<file path="src/rtl/inport_debounce_if.sv">
// inport_debounce_if: groups the raw board inputs, the processor acknowledge
// and the captured-data outputs of the input-port debouncer.
// master: board/processor side; slave: the debouncer itself.
interface inport_debounce_if #(
  parameter int SW_WIDTH = 8
);
  logic [SW_WIDTH-1:0] Switches;
  logic                Button;
  logic                Read_Ack;
  logic [31:0]         INPort_Data;
  logic                Press_Pulse;
  logic                Data_Valid;
  logic                Overrun;

  modport master (
    output Switches,
    output Button,
    output Read_Ack,
    input  INPort_Data,
    input  Press_Pulse,
    input  Data_Valid,
    input  Overrun
  );

  modport slave (
    input  Switches,
    input  Button,
    input  Read_Ack,
    output INPort_Data,
    output Press_Pulse,
    output Data_Valid,
    output Overrun
  );
endinterface

</file>
<file path="src/rtl/inport_debounce.sv">
// inport_debounce: debounces a push button and, on each accepted press,
// captures the switch word into a 32-bit input-port register with a
// valid/overrun handshake towards the processor.
// Optional macro INPORT_SYNC_EN: adds a two-flop synchronizer on Button and
// Switches (press latency becomes DEBOUNCE_CYCLES+2 instead of DEBOUNCE_CYCLES).
module inport_debounce #(
  parameter int DEBOUNCE_CYCLES = 16,
  parameter int SW_WIDTH        = 8
) (
  input  logic             Clock,
  input  logic             Reset,
  inport_debounce_if.slave bus
);

  localparam int            CW       = $clog2(DEBOUNCE_CYCLES);
  localparam logic [CW-1:0] CNT_MAX  = CW'(DEBOUNCE_CYCLES - 1);
  localparam logic [CW-1:0] CNT_ONE  = CW'(1);

  typedef enum logic [1:0] {
    IDLE         = 2'd0,
    PRESS_WAIT   = 2'd1,
    HELD         = 2'd2,
    RELEASE_WAIT = 2'd3
  } state_t;

  state_t              state_r;
  logic [CW-1:0]       cnt_r;
  logic                btn_s;
  logic [SW_WIDTH-1:0] sw_s;
  logic                capture_s;
  logic [31:0]         cap_word_s;
  logic [31:0]         data_r;
  logic                press_pulse_r;
  logic                data_valid_r;
  logic                overrun_r;

`ifdef INPORT_SYNC_EN
  logic                btn_meta_r;
  logic                btn_sync_r;
  logic [SW_WIDTH-1:0] sw_meta_r;
  logic [SW_WIDTH-1:0] sw_sync_r;

  // Two-flop synchronizers bringing the asynchronous board inputs into Clock.
  always_ff @(posedge Clock or negedge Reset) begin
    if (!Reset) begin
      btn_meta_r <= 1'b0;
      btn_sync_r <= 1'b0;
      sw_meta_r  <= '0;
      sw_sync_r  <= '0;
    end else begin
      btn_meta_r <= bus.Button;
      btn_sync_r <= btn_meta_r;
      sw_meta_r  <= bus.Switches;
      sw_sync_r  <= sw_meta_r;
    end
  end

  assign btn_s = btn_sync_r;
  assign sw_s  = sw_sync_r;
`else
  assign btn_s = bus.Button;
  assign sw_s  = bus.Switches;
`endif

  // A capture happens on the edge that qualifies a press (PRESS_WAIT -> HELD).
  always_comb begin
    capture_s  = (state_r == PRESS_WAIT) && btn_s && (cnt_r == CNT_MAX);
    cap_word_s = 32'd0;
    cap_word_s[SW_WIDTH-1:0] = sw_s;
  end

  // Debounce FSM; the counter is reloaded on every state entry so it never wraps.
  always_ff @(posedge Clock or negedge Reset) begin
    if (!Reset) begin
      state_r       <= IDLE;
      cnt_r         <= '0;
      press_pulse_r <= 1'b0;
    end else begin
      press_pulse_r <= 1'b0;
      case (state_r)
        IDLE: begin
          if (btn_s) begin
            state_r <= PRESS_WAIT;
            cnt_r   <= '0;
          end else begin
            state_r <= IDLE;
          end
        end
        PRESS_WAIT: begin
          if (!btn_s) begin
            state_r <= IDLE;
            cnt_r   <= '0;
          end else if (cnt_r == CNT_MAX) begin
            state_r       <= HELD;
            cnt_r         <= '0;
            press_pulse_r <= 1'b1;
          end else begin
            cnt_r <= cnt_r + CNT_ONE;
          end
        end
        HELD: begin
          if (!btn_s) begin
            state_r <= RELEASE_WAIT;
            cnt_r   <= '0;
          end else begin
            state_r <= HELD;
          end
        end
        RELEASE_WAIT: begin
          if (btn_s) begin
            state_r <= HELD;
            cnt_r   <= '0;
          end else if (cnt_r == CNT_MAX) begin
            state_r <= IDLE;
            cnt_r   <= '0;
          end else begin
            cnt_r <= cnt_r + CNT_ONE;
          end
        end
        default: begin
          state_r <= IDLE;
          cnt_r   <= '0;
        end
      endcase
    end
  end

  // Captured word plus valid/overrun handshake; a capture wins over Read_Ack.
  always_ff @(posedge Clock or negedge Reset) begin
    if (!Reset) begin
      data_r       <= 32'd0;
      data_valid_r <= 1'b0;
      overrun_r    <= 1'b0;
    end else if (capture_s) begin
      data_r       <= cap_word_s;
      data_valid_r <= 1'b1;
      if (bus.Read_Ack) begin
        overrun_r <= 1'b0;
      end else if (data_valid_r) begin
        overrun_r <= 1'b1;
      end else begin
        overrun_r <= overrun_r;
      end
    end else if (bus.Read_Ack) begin
      data_valid_r <= 1'b0;
      overrun_r    <= 1'b0;
    end else begin
      data_valid_r <= data_valid_r;
      overrun_r    <= overrun_r;
    end
  end

  assign bus.INPort_Data = data_r;
  assign bus.Press_Pulse = press_pulse_r;
  assign bus.Data_Valid  = data_valid_r;
  assign bus.Overrun     = overrun_r;

endmodule

</file>
<file path="src/flat_wrapper.sv">
// flat-port wrapper written by rule: the top's interface ports become plain ports
module inport_debounce_flat 
#(
  parameter int DEBOUNCE_CYCLES = 16,
  parameter int SW_WIDTH        = 8
)
  (Clock, Reset, bus_Switches, bus_Button, bus_Read_Ack, bus_INPort_Data, bus_Press_Pulse, bus_Data_Valid, bus_Overrun);
  inport_debounce_if #(.SW_WIDTH(SW_WIDTH)) bus_i ();
  input  logic Clock;
  input  logic Reset;
  input wire logic [$bits(bus_i.Switches)-1:0] bus_Switches;
  input wire logic [$bits(bus_i.Button)-1:0] bus_Button;
  input wire logic [$bits(bus_i.Read_Ack)-1:0] bus_Read_Ack;
  output wire logic [$bits(bus_i.INPort_Data)-1:0] bus_INPort_Data;
  output wire logic [$bits(bus_i.Press_Pulse)-1:0] bus_Press_Pulse;
  output wire logic [$bits(bus_i.Data_Valid)-1:0] bus_Data_Valid;
  output wire logic [$bits(bus_i.Overrun)-1:0] bus_Overrun;
  assign bus_i.Switches = bus_Switches;
  assign bus_i.Button = bus_Button;
  assign bus_i.Read_Ack = bus_Read_Ack;
  assign bus_INPort_Data = bus_i.INPort_Data;
  assign bus_Press_Pulse = bus_i.Press_Pulse;
  assign bus_Data_Valid = bus_i.Data_Valid;
  assign bus_Overrun = bus_i.Overrun;
  inport_debounce #(.DEBOUNCE_CYCLES(DEBOUNCE_CYCLES), .SW_WIDTH(SW_WIDTH)) u_core (.Clock(Clock), .Reset(Reset), .bus(bus_i));
endmodule
</file>
<file path="config.mk">
export PLATFORM = ihp-sg13g2
export DESIGN_NAME = inport_debounce_flat
export DESIGN_NICKNAME = d
export VERILOG_FILES = /design/src/rtl/inport_debounce_if.sv /design/src/rtl/inport_debounce.sv /design/src/flat_wrapper.sv
export SDC_FILE = /design/constraint.sdc
export NUM_CORES = 1
export LEC_CHECK = 0
export BUFFER_PORTS_ARGS = -buffer_cell sg13g2_buf_2
export CORE_ASPECT_RATIO = 1.5
export CORE_UTILIZATION = 25
export CTS_CLUSTER_DIAMETER = 60
export DETAILED_ROUTE_END_ITERATION = 6
export SYNTH_ARGS = -nofsm -noshare
export SYNTH_HDL_FRONTEND = slang
export SYNTH_SLANG_ARGS = --single-unit
</file>
<file path="constraint.sdc">
create_clock -name Clock -period 2.8 [get_ports Clock]
set_clock_uncertainty 0.15 [all_clocks]
set_input_delay 0.56 -clock Clock [delete_from_list [all_inputs] [get_ports Clock]]
set_output_delay 0.56 -clock Clock [all_outputs]
set_load 0.02 [all_outputs]
</file>
=== Yosys cells after proc, flatten, opt, wreduce, memory -nomap -nowiden ===
Cells that the tools add are included.

* Logic and storage cells: 44
* Bits of input ports: 12
* Bits in registers: 17
* Output and inout bits: 35

* $add $sub $neg: 1
* Reduce and logical (&&, ||, !) cells: 8
* Equality and inequality tests: 8
* Multiplexer cells: 21

{| class="wikitable"
|+ Operators by type and width
! operator !! count
|-
| 4-bit two-way mux || 5
|-
| 4-bit one-hot mux with 4 select lines || 1
|-
| 1-bit two-way mux || 10
|-
| 2-bit two-way mux || 4
|-
| 2-bit one-hot mux with 4 select lines || 1
|-
| 2-bit AND reduction || 3
|-
| 4-bit by 1-bit adder with 4-bit output, second input constant || 1
|-
| 2-bit equality test, second input constant || 2
|-
| 4-bit equality test, second input constant || 1
|-
| 2-bit inequality test, second input constant || 2
|-
| 2-bit nonzero test || 2
|-
| 3-bit by 2-bit inequality test with 1-bit output, second input constant || 1
|-
| 3-bit inequality test, second input constant || 1
|-
| 2-bit by 1-bit equality test with 1-bit output, second input constant || 1
|-
| 1-bit logical AND || 2
|-
| 2-bit logical NOT || 1
|}

=== Depth between registers and ports, before layout ===
Gate-level depths: netlist of the first run.

* Depth in word-level cells: 5
* Mapped depth: 3
* Mapped depth without buffers: 3

=== Worst setup path before layout of the first run ===
OpenSTA, ideal clock, no wires.

* Path kind: input -> register
* From: in bus_Button
* To: reg u_core.data_r[0] (netlist: u_core.bus.INPort_Data[0])
* Data required time: 2528 ps
* Buffers on the path: 0
* Arrival: 1112 ps
* Setup slack: 1416 ps
* Stages: 3
* Library setup time: 122 ps
* Path through: nand2b_1 nor3_2 mux2_1

* Word-level cells in the longest chain between the ends: 2

{| class="wikitable"
|+ Ends and longest elaborated chain
! item !! line !! text
|-
| start: declaration || flat_wrapper.sv:12 || <nowiki>input wire logic [$bits(bus_i.Button)-1:0] bus_Button;</nowiki>
|-
| 1-bit logical AND (2 in series) || inport_debounce.sv:67 || <nowiki>capture_s = (state_r == PRESS_WAIT) && btn_s && (cnt_r == CNT_MAX);</nowiki>
|-
| end signal: assignment || inport_debounce.sv:135 || <nowiki>data_r <= cap_word_s;</nowiki>
|-
| end: declaration || inport_debounce.sv:32 || <nowiki>logic [31:0] data_r;</nowiki>
|}

Every way passes these cells.
A chain may end at the register's enable or synchronous reset.

=== Worst setup path after layout of the first run ===
Same ends and word-level chain as after synthesis.

==> results.md, run 1 <==
- CTS buffer count: 5
- R2R depth: 4
- Die width: 97.7 um
- CTS root buf: buf_4
- Synth Instances: 80
- Area Overhead vs Synth: 20.5%
- Clk Latency, worst-skew pair: 0.18 ns
- Critical path class: input pin to flip-flop
- Synth Cell Area: 1480 um2
- CP Capture Type: flip-flop
- Placer Congestion: 0.505
- Worst reg-to-reg setup slack: 1.50 ns
- Crit start category: input pin
- Unrepaired setup endpoints after global routing: no
- Worst Path Required: 2.71 ns
- Post-CTS Setup Bufs: 0
- Antenna violations before repair: 0
- # fillers: 390
- R2R Path End: u_core.bus.INPort_Data[0]
- Slew Limit Fails: 0
- Post-synthesis sequential area ratio: 56.5%
- Worst VDD drop: 1.50 mV
- Vias per cell: 4.74
- Outcome: finished, final reports clean
- Initial Util: 26.1%
- CTS tree: built
- Ratio of cells with drive above 1 in the final layout: 25.0%
- Max-fanout violation count: 0
- Clock-pin slew on the worst setup and hold paths: 0.04 ns
- Post-DP HPWL: 2400 um
- Clock sinks: 17
- Drt wl/cell: 25.9 um
- Synth unique cells: 15
- Most frequent cells in the layout: tielo (24), buf_2 (22), dfrbpq_1 (17)
- Max_cap viols: 0
- PD cells: 285 nW/um2
- Hold EP: u_core.bus.Overrun
- Ys Warns: 1
- Total gr overflow: 0
- I/O Pins: 47
- # resized after CTS: 0
- Tap cells: 0
- Hold Path Origin: u_core.bus.Overrun
- Largest net degree at the start of global routing: 9
- Leak pwr: 246 nW
- Hold buffer count at cts: 0
- Final ANT Viol Nets: 0
- Worst EP arrival: 1.28 ns
- Crit Path Max Fanout: 8
- Via count: 531
- Chip Height: 129 um
- Die Area: 12,600 um2
- TritonRoute pass-1 iters: 4
- CTS HTree Levels: 2
- Routed WL: 2900 um
- Port Buffers: 22
- Crit Reg-Reg Startpoint: u_core.cnt_r[0]
- Num rows: 24
- Most common cell after layout, fill and taps aside: tielo
- Final hold violations: 0
- Syn_area_per_cell: 18.4 um2
- DRC viols: 0
- GRT Util Overall: 3.31%
- Period utilisation layout: 48.8%
- ANT cells: 0
- CTS Buffer Depth: 2
- Sum Neg Setup Slack: 0 ns
- Min Tclk post-route: 1.37 ns
- Fmax: 732 MHz
- Worst slew pin tran: 0.228 ns
- Setup-failing EPs final: 0
- Hold Path Depth: 2
- DRT iter0 DRCs: 25
- Vias in the first global route: 613
- Nets: 123
- Core area: 5660 um2
- Relative slew margins: 90.9%
- Synth Register Bits: 17
- Global-route wire length before repair: 4140 um
- Core Util, Final: 31.4%
- Hold Crit Class: flip-flop to flip-flop
-- cell families (layout without fill, tap and decap cells) --
family | count (synthesis) | count (layout) | synth area share (%)
muxes | 9 | 9 | 11.1
DFF | 17 | 17 | 56.5
AOI/OAI and AO/OA | 4 | 4 | 2.46
other | 1 | 24 | 0.492
xor gates and xnor gates | 5 | 5 | 4.92
and+or+nand+nor | 20 | 20 | 12.8
buffers and inverters | 24 | 33 | 11.8
-- per-stage QoR --
| step | cell area [um2] | hold WS, ns | setup slack [ns] | total power, W | cells |
|---|---|---|---|---|---|
| 6_report | 1780 | 0.149 | 1.43 | 0.000506 | 112 |
| 5_1_grt | 1780 | 0.185 | 1.40 | 0.000526 | 112 |
| 4_1_cts | 1780 | 0.152 | 1.44 | 0.000510 | 112 |
| 3_5_place_dp | 1690 | 0.141 | 1.24 | 0.000383 | 104 |
| 3_3_place_gp | 1690 | 0.143 | 1.28 | 0.000382 | 104 |
| 2_1_floorplan | 1640 | 0.142 | 1.42 | 0.000374 | 103 |
-- worst max-delay path: stages --
cell and delay (ns):
buf_2 0.08, nand2b_1 0.11, nor3_2 0.09, buf_1 0.23, mux2_1 0.21
-- where the power goes --
group | internal [W] | total [W] | switching (W)
Combinational | 0.0000132 | 0.0000407 | 0.0000275
Clock | 0.0000687 | 0.000125 | 0.0000561
Sequential | 0.000337 | 0.000341 | 0.00000424
Total | 0.000418 | 0.000506 | 0.0000878
-- how the worst max path moves through the flow --
stage          startpoint                   endpoint  cells past startpoint
6_report       bus_Button  u_core.bus.INPort_Data[0]                      5
5_1_grt        bus_Button  u_core.bus.INPort_Data[0]                      5
4_1_cts        bus_Button  u_core.bus.INPort_Data[0]                      5
3_5_place_dp   bus_Button  u_core.bus.INPort_Data[7]                      5
3_3_place_gp   bus_Button  u_core.bus.INPort_Data[2]                      5
2_1_floorplan  bus_Button  u_core.bus.INPort_Data[0]                      3
-- layer usage --
layer,GRT usage (%),vias to the layer above,share of wire (%),wire length (um)
Metal4,0,0,0.45,13
Metal5,0,-,0,0
Metal1,-,293,-,-
Metal3,5.37,6,47,1360
Metal2,8.21,232,53,1520
-- final cells by class --
| class | count | area, um2 | area share [%] |
|---|---|---|---|
| clock buffers | 5 | 72.6 | 4.08 |
| clock inverters | 3 | 16.3 | 0.918 |
| multi-input cells | 38 | 461 | 25.9 |
| flip-flops and latches | 17 | 833 | 46.8 |
| tie cells | 24 | 174 | 9.80 |
| repair buffers | 25 | 221 | 12.4 |
-- synthesized netlist by cell type --
cell type / instances / share of area, %
o21ai_1: 4 / 2.5
xnor2_1: 1 / 0.98
nor3_2: 1 / 1.1
nor4_1: 1 / 0.74
xor2_1: 4 / 3.9
nand2_1: 5 / 2.5
nor3_1: 1 / 0.62
dfrbpq_1: 17 / 56
nand3b_1: 3 / 2.6
mux2_1: 9 / 11
nand2b_1: 5 / 3.1
nand3_1: 2 / 1.2
nor2_1: 2 / 0.98
buf_1: 24 / 12
tielo: 1 / 0.49
-- flip-flops by register name, indices dropped and copies added (netlist names) --
signal                  flops
u_core.cnt_r                4
u_core.bus.Data_Valid       1
u_core.state_r              2
u_core.bus.INPort_Data      8
u_core.bus.Press_Pulse      1
u_core.bus.Overrun          1
Note: power is estimated with default switching activity, not from simulation.
==> run 2: changes to the inputs <==
--- a/config.mk
+++ b/config.mk
@@ -5,6 +5,7 @@
 export SDC_FILE = /design/constraint.sdc
 export NUM_CORES = 1
 export LEC_CHECK = 0
+export ABC_AREA = 1
 export BUFFER_PORTS_ARGS = -buffer_cell sg13g2_buf_2
 export CORE_ASPECT_RATIO = 1.5
 export CORE_UTILIZATION = 25
==> constraint.sdc (replaced) <==
create_clock -name Clock -period 1.25 [get_ports Clock]
set_clock_uncertainty 0.15 [all_clocks]
set_input_delay 0.25 -clock Clock [delete_from_list [all_inputs] [get_ports Clock]]
set_output_delay 0.25 -clock Clock [all_outputs]
set_load 0.02 [all_outputs]
==> results.md, run 2 <==
- Internal Dissipation: 0.000907 W (+120%)
- Net Sw Frac: 16.5% (-0.87 points)
- Storage element area: 833 um2 (unchanged)
- Synth Instances: 103 (+29%)
- Num rows: 24 (unchanged)
- Min Tclk post-route: 1.08 ns
- Critical path class: flip-flop to flip-flop
- Worst Path Required: 1.16 ns (-1.55 ns)
- Multi-input gate area: 415 um2 (-9.8%)
- Drt wl/cell: 20.3 um (-22%)
- Relative slew margins: 93.6% (+2.7 points)
- DRC viols: 0 (unchanged)
- Comb pwr share: 6.0% (-2.0 points)
- Initial Util: 26.6% (+0.53 points)
- Placed cell count: 127 (+22%)
- Tap cells: 0 (unchanged)
- WP buf/inv: 1 (-1)
- CP max-delay cell: dfrbpq_1
- Period utilisation layout: 86.7%
- Chip Height: 130 um (+1.0%)
- Cell Count, Final, Fillers Out: 135 (+21%)
- # fillers: 408 (+4.6%)
- Vias in the first global route: 638 (+4.1%)
- Synth unique cells: 18 (+3)
- CTS buffer count: 5 (unchanged)
- DRT iter0 DRCs: 24 (-4.0%)
- CP Capture Type: flip-flop
- Worst VDD drop: 3.78 mV (+150%)
- Hold slack: 0.0761 ns (-0.0730 ns)
- Hold buffer count at cts: 0 (unchanged)
- Ys Warns: 1 (unchanged)
- Post-CTS Setup Bufs: 0 (unchanged)
- Total gr overflow: 0 (unchanged)
- Post-DP HPWL: 2310 um (-3.6%)
- I/O Pins: 47 (unchanged)
- Detail Route Metal4 WL: 9 um (-31%)
- Outcome: finished, final reports clean
- CTS Buffer Depth: 2 (unchanged)
- Clk Latency, worst-skew pair: 0.18 ns (about the same)
- Main flop type after synthesis: dfrbpq_1
- GRT Util Overall: 3.18% (-0.13 points)
- Largest net degree at the start of global routing: 9 (unchanged)
- Post-synthesis sequential area ratio: 54.9% (-1.6 points)
- CP dominant cell by count: nand2_2
- Die width: 98.6 um (+0.90%)
- Core area: 5700 um2 (+0.77%)
- Clock Power Share: 25.7% (+1.0 points)
- Global-route wire length before repair: 4120 um (-0.53%)
- PD cells: 596 nW/um2 (+110%)
- Crit Path Max Fanout: 6 (-2)
- Port Buffers: 22 (unchanged)
- Hold Crit Class: input pin to flip-flop
- Setup WS post-layout: 0.166 ns (-1.27 ns)
- Clock sinks: 17 (unchanged)
- Place WS: 0.147 ns (-1.10 ns)
- Post-synth top cells: buf_1 (24), nand2_1 (18), dfrbpq_1 (17)
- Antenna violations before repair: 0 (unchanged)
- Synth Cell Area: 1520 um2 (+2.8%)
- # resized after CTS: 0 (unchanged)
- Final hold violations: 0 (unchanged)
- CTS HTree Levels: 2 (unchanged)
- Max reg flops: 8 (unchanged)
- Crit-path cells: nand2_2 > nor3_2 > nand2_2 > buf_1 > o21ai_1
- Placer Congestion: 0.560 (+11%)
- Syn_area_per_cell: 14.7 um2 (-20%)
- Seq pwr share: 68.3% (+1.0 points)
- DR WL Metal3: 1400 um (+2.8%)
- Most common cell in the netlist: buf_1
- Wire length on Metal2: 1330 um (-13%)
- Leak pwr: 245 nW (-0.66%)
- Via count: 571 (+7.5%)
- ANT cells: 0 (unchanged)
- Delay-heaviest family, CP: simple AND/OR/NAND/NOR gates
- Final ANT Viol Nets: 0 (unchanged)
- Area leader, netlist: dfrbpq_1
- Fmax: 923 MHz
- Most common cell after layout, fill and taps aside: tielo
- Unrepaired setup endpoints after global routing: no
- Crit start category: flip-flop
- Worst slew pin tran: 0.160 ns (-0.0679 ns)
- Sum Neg Setup Slack: 0 ns (unchanged)
- CTS root buf: buf_4
- Slew Limit Fails: 0 (unchanged)
- Worst EP arrival: 0.99 ns (-0.29 ns)
- Vias per cell: 4.23 (-11%)
- Max incr delay on CP: 0.23 ns (about the same)
- Most area-consuming cells after synthesis: dfrbpq_1 (55%), buf_1 (11%), nand2_1 (8.6%)
- Nets: 146 (+19%)
- Max_cap viols: 0 (unchanged)
- Die Area: 12,900 um2 (+1.9%)
- Ratio of cells with drive above 1 in the final layout: 24.4% (-0.56 points)
- Setup-failing EPs final: 0 (unchanged)
- Synth Register Bits: 17 (unchanged)
- Area Overhead vs Synth: 20.1%
- Net Switching: 0.000179 W (+100%)
- TritonRoute pass-1 iters: 4 (unchanged)
- Max-fanout violation count: 0 (unchanged)
- CTS tree: built
- Routed WL: 2740 um (-5.5%)
- Synth top area share: 54.9% (-1.6 points)
- Clock-pin slew on the worst setup and hold paths: 0.04 ns (about the same)
- Most frequent cells in the layout: tielo (24), buf_2 (23), nand2_1 (18)
run 2: changes by cell type after synthesis, sizes merged, moves of 3 or more:
cell    previous run  this run
mux2               9         0
nand2b             5         1
xor2               4         1
inv                0        13
nand3b             3         0
o21ai              4        14
nand2              5        20
run 2: power groups by stage:
stage	clock network, W	registers (W)	logic (W)
finish	0.000279	0.000742	0.0000657
global route	0.000311	0.000742	0.0000738
CTS	0.000288	0.000742	0.0000627
detailed placement	0	0.000750	0.0000626
global placement	0	0.000750	0.0000620
floorplan	0	0.000749	0.0000557
run 2: worst paths after layout:
path	startpoint	endpoint	slack [ns]	cells after the start
max	u_core.cnt_r[0]	u_core.bus.INPort_Data[0]	0.17	5
min	bus_Read_Ack	u_core.bus.Data_Valid	0.08	2
max reg2reg	u_core.cnt_r[0]	u_core.bus.INPort_Data[0]	0.17	5
min reg2reg	u_core.bus.INPort_Data[4]	u_core.bus.INPort_Data[4]	0.14	2
max in group asynchronous	Reset	u_core.bus.INPort_Data[5]	0.61	2
min in group asynchronous	Reset	u_core.state_r[0]	0.12	1
run 2: final cells by class:
class / count / share of cell area (%)
clock buffers: 5 / 3.98
multi-input cells: 47 / 22.8
repair buffers: 26 / 13.0
clock inverters: 3 / 0.896
tie cells: 24 / 9.56
flip-flops and latches: 17 / 45.7
inverters: 13 / 3.98
run 2: cells by family (layout without fill, tap and decap cells):
family          count (synthesis)  in the layout  share of synthesized area, %
xor+xnor                        3              3                          2.87
other cells                     1             24                         0.478
compound gates                 14             14                          8.37
flops                          17             17                          54.9
buf+inv                        38             47                          17.2
simple gates                   30             30                          16.1
run 2: stage by stage:
stage | instance area, um2 | utilization, % | power (W)
6_report | 1820 | 31.9 | 0.00109
5_1_grt | 1820 | 31.9 | 0.00113
2_1_floorplan | 1680 | - | 0.000805
3_3_place_gp | 1730 | 30.4 | 0.000812
4_1_cts | 1820 | 31.9 | 0.00109
3_5_place_dp | 1730 | 30.4 | 0.000812
run 2: metal layers:
layer / vias to the layer above / part of all wire, % / global-route usage [%]
Metal1: 345 / - / -
Metal2: 222 / 49 / 6.99
Metal3: 4 / 51 / 5.78
Metal4: 0 / 0.33 / 0
Metal5: - / 0 / 0
